## config.mk

```make
export PLATFORM = asap7
export DESIGN_NAME = led_fade_pwm
export DESIGN_NICKNAME = d
export VERILOG_FILES = /design/src/rtl/led_pkg.sv /design/src/rtl/led_pwm_chan.sv /design/src/rtl/led_fade_pwm.sv
export SDC_FILE = /design/constraint.sdc
export NUM_CORES = 1
export LEC_CHECK = 0
export ABC_AREA = 1
export BUFFER_PORTS_ARGS = -buffer_cell BUFx2_ASAP7_75t_R
export CORE_MARGIN = 0.5
export CORE_UTILIZATION = 30
export CORNER = TC
export CTS_BUF_LIST = BUFx4_ASAP7_75t_R BUFx8_ASAP7_75t_R
export DETAILED_ROUTE_END_ITERATION = 8
export HOLD_SLACK_MARGIN = 8.0
export SYNTH_ARGS = -nofsm -noshare
export SYNTH_HDL_FRONTEND = slang
export SYNTH_SLANG_ARGS = --single-unit
```

## constraint.sdc

```tcl
# times in ps, capacitances in fF
create_clock -name clk -period 260 [get_ports clk]
set_clock_uncertainty 5 [all_clocks]
set_input_delay 78 -clock clk [delete_from_list [all_inputs] [get_ports clk]]
set_output_delay 78 -clock clk [all_outputs]
set_load 5 [all_outputs]
```

## src/rtl/led_pkg.sv

```systemverilog
// Shared constants and types for the water-LED pattern generator and its PWM fade stage.
package led_pkg;

    localparam int LED_NUM = 8;

    typedef logic [LED_NUM-1:0] led_vec_t;

    localparam int PWM_BITS_DEF  = 8;
    localparam int FADE_DIV_DEF  = 78125;   // 3.125 ms fade tick at 25 MHz
    localparam int FADE_STEP_DEF = 8;

    // 32 fade ticks make one 100 ms pattern step, so the trail is one position long.
    localparam int STEP_DIV_100MS = 32 * FADE_DIV_DEF;

endpackage

```

## src/rtl/led_pwm_chan.sv

```systemverilog
// One LED channel: fading brightness level, period-aligned shadow duty and PWM compare.
// Define LED_FADE_GAMMA_EN to map level to duty through a squaring (perceptual) curve.
module led_pwm_chan
    import led_pkg::*;
#(
    parameter int PWM_BITS  = PWM_BITS_DEF,
    parameter int FADE_STEP = FADE_STEP_DEF
) (
    input  logic                clk,
    input  logic                rst_n,
    input  logic                pat,
    input  logic                fade_tick,
    input  logic                load,
    input  logic [PWM_BITS-1:0] pwm_cnt,
    output logic                raw
);

    localparam logic [PWM_BITS-1:0] MAX  = {PWM_BITS{1'b1}};
    localparam logic [PWM_BITS-1:0] STEP = PWM_BITS'(FADE_STEP);

    logic [PWM_BITS-1:0] level;
    logic [PWM_BITS-1:0] duty;
    logic [PWM_BITS-1:0] duty_map;

`ifdef LED_FADE_GAMMA_EN
    logic [2*PWM_BITS-1:0] level_sq;

    // Full-on is special-cased so a lit LED stays constantly on.
    always_comb begin
        level_sq = {{PWM_BITS{1'b0}}, level} * {{PWM_BITS{1'b0}}, level};
        duty_map = (level == MAX) ? MAX : level_sq[2*PWM_BITS-1:PWM_BITS];
    end
`else
    assign duty_map = level;
`endif

    always_ff @(posedge clk) begin
        if (!rst_n) begin
            level <= '0;
            duty  <= '0;
        end else begin
            // A lit bit always wins over a fade tick in the same cycle.
            if (pat) begin
                level <= MAX;
            end else if (fade_tick) begin
                level <= (level >= STEP) ? (level - STEP) : '0;
            end
            if (load) begin
                duty <= duty_map;
            end
        end
    end

    assign raw = (pwm_cnt < duty);

endmodule

```

## src/rtl/led_fade_pwm.sv

```systemverilog
// Per-LED PWM driver with linear fade-out trail behind the upstream on/off pattern.
// Optional macro LED_FADE_GAMMA_EN selects the gamma-corrected duty mapping in each channel.
module led_fade_pwm
    import led_pkg::*;
#(
    parameter int PWM_BITS   = PWM_BITS_DEF,
    parameter int FADE_DIV   = FADE_DIV_DEF,
    parameter int FADE_STEP  = FADE_STEP_DEF,
    parameter bit ACTIVE_LOW = 1'b0
) (
    input  logic     clk,
    input  logic     rst_n,
    input  led_vec_t pattern_in,
    output led_vec_t led_out,
    output logic     pwm_sync
);

    localparam int FW = (FADE_DIV > 1) ? $clog2(FADE_DIV) : 1;
    localparam logic [FW-1:0]       FADE_LAST = FW'(FADE_DIV - 1);
    localparam logic [PWM_BITS-1:0] PWM_LAST  = {{(PWM_BITS-1){1'b1}}, 1'b0};

    led_vec_t            pat_q;
    led_vec_t            raw;
    logic [FW-1:0]       fade_cnt;
    logic [PWM_BITS-1:0] pwm_cnt;
    logic                fade_tick;
    logic                load;

    assign fade_tick = (fade_cnt == FADE_LAST);
    // Period is MAX clocks, so the shadow load happens on count MAX-1.
    assign load      = (pwm_cnt == PWM_LAST);

    always_ff @(posedge clk) begin
        if (!rst_n) begin
            pat_q    <= '0;
            fade_cnt <= '0;
            pwm_cnt  <= '0;
            led_out  <= {LED_NUM{ACTIVE_LOW}};
            pwm_sync <= 1'b0;
        end else begin
            pat_q    <= pattern_in;
            fade_cnt <= fade_tick ? '0 : fade_cnt + 1'b1;
            pwm_cnt  <= load ? '0 : pwm_cnt + 1'b1;
            led_out  <= raw ^ {LED_NUM{ACTIVE_LOW}};
            pwm_sync <= (pwm_cnt == '0);
        end
    end

    for (genvar i = 0; i < LED_NUM; i++) begin : g_chan
        led_pwm_chan #(
            .PWM_BITS  (PWM_BITS),
            .FADE_STEP (FADE_STEP)
        ) u_chan (
            .clk       (clk),
            .rst_n     (rst_n),
            .pat       (pat_q[i]),
            .fade_tick (fade_tick),
            .load      (load),
            .pwm_cnt   (pwm_cnt),
            .raw       (raw[i])
        );
    end

endmodule

```

**Word-level counts from Yosys, hierarchy flattened**

Cells that the tools add are included.

- Register bits after elaboration: 170
- Bits in latches: 0
- RAM bits: 0
- Bits in read-only memories: 0
- Bits of input ports: 10
- Output and inout bits: 9
- Memories: 0

- Add/subtract/negate cells: 10
- Multiply operators: 0
- Div/mod/pow operators: 0
- Order comparisons: 16
- Equal/unequal tests: 2
- Shift operators: 0
- Multiplexer cells: 24
- Bitwise logic cells: 1
- Reductions and logical operators: 11

Operator list:

| cell | number |
|---|---|
| 8-bit two-way mux | 24 |
| 8-bit by 4-bit >= comparator with 1-bit output (second input constant) | 8 |
| 8-bit less-than comparator | 8 |
| 8-bit by 4-bit subtractor with 8-bit output (second input constant) | 8 |
| 17-bit by 1-bit adder with 17-bit output (second input constant) | 1 |
| 17-bit equality test (second input constant) | 1 |
| 2-bit nonzero test | 8 |
| 8-bit by 1-bit adder with 8-bit output (second input constant) | 1 |
| 8-bit equality test (second input constant) | 1 |
| 8-bit logical NOT | 1 |
| 2-bit OR reduction | 2 |
| 1-bit NOT | 1 |

**Depth between registers and ports, before layout**

Gate-level depths: netlist (run 1).

- Depth in word-level cells: 4
- Mapped depth: 9

**Hierarchy**

Synthesis (run 1) repeated with hierarchy kept, for this count alone.

- Cells, all modules: 968
- Area, all modules: 120.810 um^2

Modules (own cells, without submodules):

| module | instances | cells each | area an instance (um^2) | sequential area each (um^2) |
|---|---|---|---|---|
| led_pwm_chan | 8 | 92 | 11.402 | 3.499 |
| led_fade_pwm | 1 | 232 | 29.597 | 12.247 |

**Least setup slack after synthesis (run 1)**

Ideal clock, no wire load.

- Path type: reg2reg
- Start: register fade_cnt[8]
- End: register g_chan[0].u_chan.level[7]
- Setup time: 21.6 ps
- Data arrival time: 230.5 ps
- Required time: 233.4 ps
- Setup slack: 2.9 ps
- Cell stages (with the launch flop): 10
- Buffers on the path: 1
- Period minus slack after synthesis: 257.1 ps
- Cells stage by stage: DFFHQNx1 > INVx4 > NAND2x2 > NOR2x2 > INVx3 > NOR2x2 > NAND2x2 > BUFx12f > OAI21x1 > AOI21x1

- Word-level cells in the longest chain between the ends: 2

Ends and longest elaborated chain:

| what | RTL line | RTL |
|---|---|---|
| start: declaration | led_fade_pwm.sv:24 | `logic [FW-1:0] fade_cnt;` |
| start signal: assignment | led_fade_pwm.sv:42 | `fade_cnt <= fade_tick ? '0 : fade_cnt + 1'b1;` |
| 17-bit equality test | led_fade_pwm.sv:29 | `assign fade_tick = (fade_cnt == FADE_LAST);` |
| 2-bit nonzero test (no source line) | n/a |  |
| end signal: assignment | led_pwm_chan.sv:46 | `level <= (level >= STEP) ? (level - STEP) : '0;` |
| end: declaration | led_pwm_chan.sv:21 | `logic [PWM_BITS-1:0] level;` |

No other way between the ends.
A chain may end at the register's enable or synchronous reset.

**Worst setup path in the final report (run 1)**

- Start: register led_out[5]
- End: output led_out[5]

RTL lines:

| what | RTL line | RTL |
|---|---|---|
| start: declaration | led_fade_pwm.sv:14 | `output led_vec_t led_out,` |
| start signal: assignment | led_fade_pwm.sv:38 | `led_out <= {LED_NUM{ACTIVE_LOW}};` |
| start signal: assignment | led_fade_pwm.sv:44 | `led_out <= raw ^ {LED_NUM{ACTIVE_LOW}};` |

No word-level cell between the ends.

==> results of run 1 <==
stage by stage:
stage	cell area [µm²]	util [%]
global route	124	33.8
detailed placement	119	32.3
global placement	119	32.3
finish	124	33.8
CTS	124	33.7
floorplan	111	-
path summary, 6_finish.rpt:
kind                                     start                  endpoint  depth (start not counted)
setup / recovery                    led_out[5]                led_out[5]                          2
hold / removal                   pattern_in[2]                  pat_q[2]                          3
setup reg to reg                    pwm_cnt[6]  g_chan[1].u_chan.duty[5]                          6
hold reg to reg   g_chan[3].u_chan.duty_map[1]  g_chan[3].u_chan.duty[2]                          1
power by group through the flow:
stage / registers (mW) / logic, mW / clock network, mW
2_1_floorplan: 0.693 / 0.186 / 0
3_3_place_gp: 0.700 / 0.206 / 0
3_5_place_dp: 0.700 / 0.208 / 0
4_1_cts: 0.677 / 0.209 / 0.543
5_1_grt: 0.677 / 0.221 / 0.563
6_report: 0.677 / 0.209 / 0.534
routing by layer:
metal	track usage (%)	routed length, µm	vias up
M1	-	-	2997
M2	13.6	825	3736
M3	12.4	964	147
M4	1.80	80	24
M5	1.09	18	0
M6	0	0	0
M7	0	0	-
kinds of logic after synthesis:
logic type,Yosys count
xor+xnor,27
fa+ha+maj,2
simple gates,261
buf+inv,179
compound gates,283
flops,138
area by class of cell:
type                            instances  area, µm²
Clock buffer                           18       3.00
Clock inverter                         14       2.03
Multi-Input combinational cell        573       60.4
Sequential cell                       138       40.2
Timing Repair Buffer                   94       8.59
Inverter                              130       5.92
Tap cell                              142       4.14
Fill cell                            1693        243
timing repair:
item	4_1_cts	5_1_grt
pin swaps	0	0
gates resized for setup	2	1
endpoints found under the setup margin	2	3
hold buffers	3	5
hold endpoints to repair	3	5
synth_stat cells (all sizes together), types with 2 or more instances:
| library cell | n | area (µm²) |
|---|---|---|
| XNOR2 | 8 | 1.28 |
| AO22 | 2 | 0.262 |
| AOI211 | 5 | 0.875 |
| OA22 | 4 | 0.583 |
| OR4 | 2 | 0.204 |
| MAJ | 2 | 0.262 |
| AOI21 | 137 | 16.0 |
| OAI21 | 65 | 7.58 |
| INV | 130 | 5.89 |
| AOI22 | 4 | 0.583 |
| OR2 | 8 | 0.700 |
| OR3 | 10 | 0.875 |
| NOR2 | 47 | 4.40 |
| NAND2 | 126 | 11.4 |
| OA211 | 5 | 0.583 |
| DFFHQN | 138 | 40.2 |
| AND2 | 33 | 2.89 |
| AO21 | 56 | 4.90 |
| XOR2 | 19 | 3.05 |
| AND4 | 11 | 1.14 |
| BUF | 49 | 4.30 |
| AND3 | 22 | 1.92 |
| OA21 | 4 | 0.408 |
tightest hold or removal path: stages:
cell,delay (ps)
BUFx2,15
BUFx2,17
AND2x2,17
registers in the layout, summed over array words and instances (netlist names):
name	cells
fade_cnt	17
g_chan.u_chan.duty	48
g_chan.u_chan.duty_map	48
led_out	8
pat_q	8
pwm_cnt	8
pwm_sync	1
==> out/qor.csv, run 1 <==
metric;value;unit
cts.sinks;138;
grt_use_total;5.96;%
r2r_slack;5;ps
crit_required;177;ps
power_frac_comb;14.7;%
cp_top_family;flip-flops;
dr.first_iter.drc_count;88;
die_w;20.2;µm
core;367;µm²
hold_ws;26.5;ps
synthXorXnorAreaFrac;3.91;%
fin_crit_sh;98.2;%
drive_gt1_share;24.0;%
synth_cell_types;36;
io_pins;19;
period_needed;255;ps
synth-simple-area-share;21.6;%
hp-class;primary input to flop;
final-setup-viol-count;0;
p_per_area;11400;nW/µm²
clk_pin_slew;20;ps
path_cells;INVx1 > BUFx3;
dieArea;409;µm²
final_cell_mix;138 x DFFHQNx1, 137 x AOI21x1, 120 x INVx1, 120 x NAND2x1, 65 x OAI21x1;
dpl.hpwl;1390;µm
finalHoldViolations;0;
die_h;20.2;µm
first_global_vias;6690;
gr-total-overflow;0;
critical_path.max_fanout;1;
crit_type;flop to output pin;
syn_inst;890;
postCtsSetupBuffers;0;
cap_violations;0;
cpMaxStageDelayCell;DFFHQNx1;
ys_seq_area_share;36.3;%
synth_compound_gate_area_share;28.8;%
gp_congestion;0.523;
cts_tree;done;
p_sw;426;µW
slew_headroom;67.9;%
htree_num_levels;4;
final_common_cell;DFFHQNx1;
grt_pass1_wl;3140;µm
grt_setup_unrepaired;true;
instances_no_fill;1109;
dp_slack;10.0;ps
worst_setup_path_start_kind;flop;
synth-seq-cells;138;
syn_nets;900;
setup_ws;4.79;ps
finalSetupTns;0;ps
clock_latency;80;ps
max_clock_freq;3920;MHz
syn_area;111;µm²
crit_buf_inv;2;
p_sw_share;30.0;%
antenna_cells;0;
vias;6904;
area_growth;12.2;%
max_stage_delay;55;ps
nNetsFinal;964;
place_inst;1069;
total_power;1.42;mW
seqPwrFrac;47.7;%
post-route-drc-count;0;
rows;71;
viasPerCell;6.23;
cts_buffer_depth;2;
port_buffers;18;
final_antenna_net_count;0;
grt_max_degree;31;
async_reset_ff_share;0;%
p_int;993;µW
synth_comb_area_leader;compound AO/OA/AOI/OAI gates;
cp.arrival;172;ps
start_util;30.2;%
syn_area_per_cell;0.125;µm²
firstDrtPassIters;2;
drt_wl_total;1890;µm
cts_buffers;17;
wl_per_cell;1.70;µm
slew_violations;0;
clockRootBuffer;BUFx4;
synthAdderAreaFrac;0.237;%
leakage;117;nW
power.share.clock;37.6;%
worst_slew_pin_slew;103;ps
cp-end-kind;output pin;
yosysWarnings;1;
status;finished, final reports clean;
ys.flop_type;DFFHQNx1;
peakVddDrop;4330;µV
Note: power is estimated with default switching activity, not from simulation.
==> run 2: changes to the inputs <==
CTS_BUF_LIST = default   (was BUFx4_ASAP7_75t_R BUFx8_ASAP7_75t_R)
GPL_TIMING_DRIVEN = 0   (was default)
==> run 2 against run 1 <==
Worst hold slack worse by 10 ps. Cell area is 2.4% higher. Critical path depth stayed put. Clock-buffer cell count is 8 higher. Clock power is 53% higher. Non-clock buffer count is 13 higher. Routed wire length is 11% higher. Core utilization is 0.82 points higher. Maximum frequency is 0.67% lower. Die area stayed put.
==> out/qor.csv, run 2 (synthesis results as in run 1) <==
metric;value;unit
status;finished, final reports clean;
cp-end-kind;output pin;
clockRootBuffer;BUFx4;
nNetsFinal;977;
cts.sinks;138;
core;367;µm²
leakage;124;nW
max_stage_delay;49;ps
wl_per_cell;1.86;µm
cts_buffer_depth;2;
dpl.hpwl;1460;µm
cpMaxStageDelayCell;DFFHQNx1;
crit_buf_inv;2;
m2_length;912;µm
finalSetupTns;0;ps
slew_headroom;75.7;%
stdcell_area;127;µm²
htree_num_levels;4;
firstDrtPassIters;4;
rows;71;
viasPerCell;6.41;
cp.arrival;174;ps
port_buffers;18;
max_clock_freq;3890;MHz
worst_slew_pin_slew;77.6;ps
critical_path.max_fanout;1;
grt_setup_unrepaired;true;
io_pins;19;
placed_cell_area;116;µm²
final_common_cell;AOI21x1;
hold_ws;16.5;ps
cap_violations;0;
fin_crit_sh;98.8;%
final_antenna_net_count;0;
vias;7193;
clk_pin_slew;17;ps
grt_use_total;6.58;%
grt_pass1_wl;3380;µm
cts_tree;done;
drive_gt1_share;25.3;%
grt_max_degree;17;
final-setup-viol-count;0;
m3_length;1040;µm
clock_latency;91;ps
finalHoldViolations;0;
cp_top_family;flip-flops;
area_growth;14.9;%
gr-total-overflow;0;
cts_buffers;17;
hp-class;primary input to flop;
peakVddDrop;5030;µV
slew_violations;0;
dieArea;409;µm²
dr.first_iter.drc_count;122;
place_inst;1050;
nFillCells;1702;
dp_slack;-46.7;ps
crit_required;177;ps
start_util;30.2;%
worst_setup_path_start_kind;flop;
post-route-util;34.7;%
post-route-drc-count;0;
multi_input_area;60.5;µm²
total_power;1.70;mW
register_area;40.3;µm²
gp_congestion;0.550;
die_w;20.2;µm
drt_wl_total;2090;µm
die_h;20.2;µm
path_cells;INVx1 > BUFx3;
wl_m4;113;µm
setup_ws;3.08;ps
period_needed;257;ps
final_cell_mix;137 x AOI21x1, 136 x DFFHQNx1, 121 x INVx1, 118 x NAND2x1, 65 x OAI21x1;
instances_no_fill;1122;
crit_type;flop to output pin;
antenna_cells;0;
p_per_area;13300;nW/µm²
first_global_vias;6757;
-- run 2: changes by cell type in the layout (fill, tap and decap cells not counted), sizes merged --
cell | previous run | this run
INV | 141 | 136
CKINVDC | 3 | 0
BUF | 112 | 133
-- run 2: worst paths after layout --
check	startpoint	to	slack, ps	cells after the start
max	led_out[6]	led_out[6]	3	2
min	pattern_in[3]	pat_q[3]	16	3
max reg2reg	fade_cnt[8]	g_chan[4].u_chan.duty_map[3]	7	9
min reg2reg	g_chan[5].u_chan.duty_map[1]	g_chan[5].u_chan.duty[2]	41	1
-- run 2: layout make-up --
| cell class | instances | area share [%] |
|---|---|---|
| Multi-Input combinational cell | 573 | 47.5 |
| Sequential cell | 138 | 31.6 |
| Clock buffer | 26 | 5.01 |
| Inverter | 130 | 4.68 |
| Timing Repair Buffer | 59 | 4.13 |
| Buffer | 48 | 3.31 |
| Tap cell | 142 | 3.25 |
| Clock inverter | 6 | 0.458 |
-- run 2: routing by layer --
layer	GRT usage, %	part of all wire, %	up-vias
M4	1.79	5.4	29
M1	-	-	3023
M7	0	0	-
M2	15.9	44	3918
M6	0	0	0
M5	1.26	1.3	0
M3	13.0	50	223
-- run 2: repair_timing --
| item | CTS | global route |
|---|---|---|
| pin swaps | 3 | 23 |
| setup buffers | 17 | 16 |
| endpoints found under the hold margin | 8 | 0 |
| endpoints found under the setup margin | 104 | 76 |
| gates resized for setup | 9 | 11 |
| hold buffers | 8 | 0 |
-- run 2: power by group --
part / internal [mW] / switching (mW) / total (mW)
logic: 0.0825 / 0.123 / 0.205
registers: 0.654 / 0.0218 / 0.676
clock network: 0.538 / 0.278 / 0.817
-- run 2: worst register-to-register path: cells and delay by family, from the launching register on --
family,cells,stage delay [ps]
AND/OR/NAND/NOR,4,65
flip-flops,1,65
buffers and inverters,3,51
AO/OA/AOI/OAI,2,41
==> run 3: changes to the inputs <==
CELL_PAD_IN_SITES_DETAIL_PLACEMENT = 1   (was default)
CELL_PAD_IN_SITES_GLOBAL_PLACEMENT = 2   (was default)
GPL_TIMING_DRIVEN = 1   (was 0)
PLACE_DENSITY_LB_ADDON = 0.1   (was default)
==> run 3 against run 2 <==
Register-to-register slack about the same. Critical path depth is the same. Power down 6.5%. First-iteration DRC count is 33% lower. Global-route usage up 0.88 points. Cell area shrank 0.95%. Clock power decreased by 15%. Sequential share of layout area up 0.28 points. Sequential cell count stayed put. Non-clock buffer count fell by 6. Via count is 0.76% lower. Maximum frequency grew 0.40%.
==> out/qor.csv, run 3 (synthesis results as in run 1) <==
metric;value;unit
cp-end-kind;output pin;
r2r_slack;8;ps
fin_crit_sh;98.4;%
r2r_start;fade_cnt[12];
cts_buffer_depth;2;
cp.arrival;173;ps
start_util;30.2;%
nFillCells;2075;
rows;71;
m2_length;1070;µm
m3_length;1180;µm
hp-class;primary input to flop;
slew_violations;0;
dr.first_iter.drc_count;82;
wl_per_cell;2.11;µm
cap_violations;0;
crit_buf_inv;2;
power.share.clock;43.7;%
cp_top_family;flip-flops;
p_int;1.19;mW
p_sw;400;µW
wl_m4;68;µm
nNetsFinal;971;
gp_congestion;0.526;
cts_tree;done;
vias;7138;
total_power;1.59;mW
clk_pin_slew;15;ps
seqPwrFrac;42.9;%
cts.sinks;138;
post-route-util;34.3;%
max_clock_freq;3910;MHz
finalSetupTns;0;ps
clockRootBuffer;BUFx4;
first_global_vias;7448;
leakage;122;nW
crit_type;flop to output pin;
crit_required;177;ps
grt_pass1_wl;3780;µm
die_h;20.2;µm
holdPathStages;3;
dieArea;409;µm²
firstDrtPassIters;2;
ff2ff_path_depth;9;
status;finished, final reports clean;
finalHoldViolations;0;
path_cells;INVx1 > BUFx3;
max_stage_delay;52;ps
hold_start;pattern_in[1];
r2r-end;g_chan[3].u_chan.duty_map[6];
antenna_cells;0;
clock_latency;86;ps
final_common_cell;DFFHQNx1;
grt_setup_unrepaired;true;
peakVddDrop;4440;µV
final_cell_mix;138 x DFFHQNx1, 137 x AOI21x1, 120 x INVx1, 119 x NAND2x1, 70 x BUFx3;
stdcell_area;126;µm²
cts_buffers;17;
period_needed;256;ps
final-setup-viol-count;0;
place_inst;1070;
core;367;µm²
placed_cell_area;119;µm²
drt_wl_total;2350;µm
instances_no_fill;1116;
grt_use_total;7.45;%
final_antenna_net_count;0;
gr-total-overflow;0;
area_growth;13.8;%
drive_gt1_share;24.8;%
p_sw_share;25.2;%
p_per_area;12600;nW/µm²
port_buffers;18;
die_w;20.2;µm
crit_cells;2;
hold_end;pat_q[1];
post-route-drc-count;0;
worst_setup_path_start_kind;flop;
htree_num_levels;4;
critical_path.max_fanout;1;
grt_max_degree;57;
viasPerCell;6.40;
cpMaxStageDelayCell;DFFHQNx1;
power_frac_comb;13.4;%
dpl.hpwl;1740;µm
worst_slew_pin_slew;107;ps
slew_headroom;66.4;%
io_pins;19;
==> run 3: timing repair <==
item                                    in CTS  in global routing
hold endpoints to repair                     8                  0
setup buffers                                1                  5
hold buffers                                 8                  0
endpoints found under the setup margin      18                 35
resized for setup                           12                  6
pin swaps                                    1                 13
==> run 3: worst min-delay path, stage by stage <==
cell and delay (ps):
BUFx2 15, BUFx2 17, AND2x2 18
==> run 3: through the flow <==
| step | hold slack (ps) | worst slack, ps |
|---|---|---|
| after CTS | 17.2 | -4.93 |
| after global routing | 15.2 | -10.3 |
| final | 22.6 | 4.11 |
| after detailed placement | 47.8 | -5.02 |
| after floorplan | 46.4 | 2.87 |
| after global placement | 48.2 | -0.295 |
==> run 3: layout make-up <==
type	instances	area, µm²	share of cell area, %
multi-input combinational	573	60.6	48.0
sequential	138	40.2	31.9
timing repair buffer	101	9.46	7.50
inverter	130	5.92	4.69
clock buffer	31	5.72	4.53
tap	142	4.14	3.28
clock inverter	1	0.0729	0.0578
==> run 3: worst max-delay path by stage <==
stage                                         endpoint  slack, ps   startpoint
after global routing                        led_out[1]        -10   led_out[1]
final                                       led_out[1]          4   led_out[1]
after global placement                      pwm_cnt[2]       -0.3        rst_n
after detailed placement  g_chan[3].u_chan.duty_map[6]         -5  fade_cnt[6]
after floorplan           g_chan[0].u_chan.duty_map[7]          3  fade_cnt[8]
after CTS                                   led_out[1]         -5   led_out[1]
==> run 3: metal layers <==
metal | track usage (%) | part of all wire [%] | up-vias
M7 | 0 | 0 | -
M6 | 0 | 0 | 0
M5 | 1.56 | 1.2 | 0
M4 | 1.93 | 2.9 | 33
M3 | 15.5 | 50 | 107
M2 | 17.1 | 45 | 3987
M1 | - | - | 3011
==> run 3: power groups by stage <==
stage          combinational (mW)  sequential (mW)  clock, mW
2_1_floorplan               0.186            0.693          0
3_3_place_gp                0.208            0.701          0
3_5_place_dp                0.212            0.701          0
4_1_cts                     0.215            0.682      0.708
5_1_grt                     0.225            0.682      0.730
6_report                    0.213            0.681      0.693
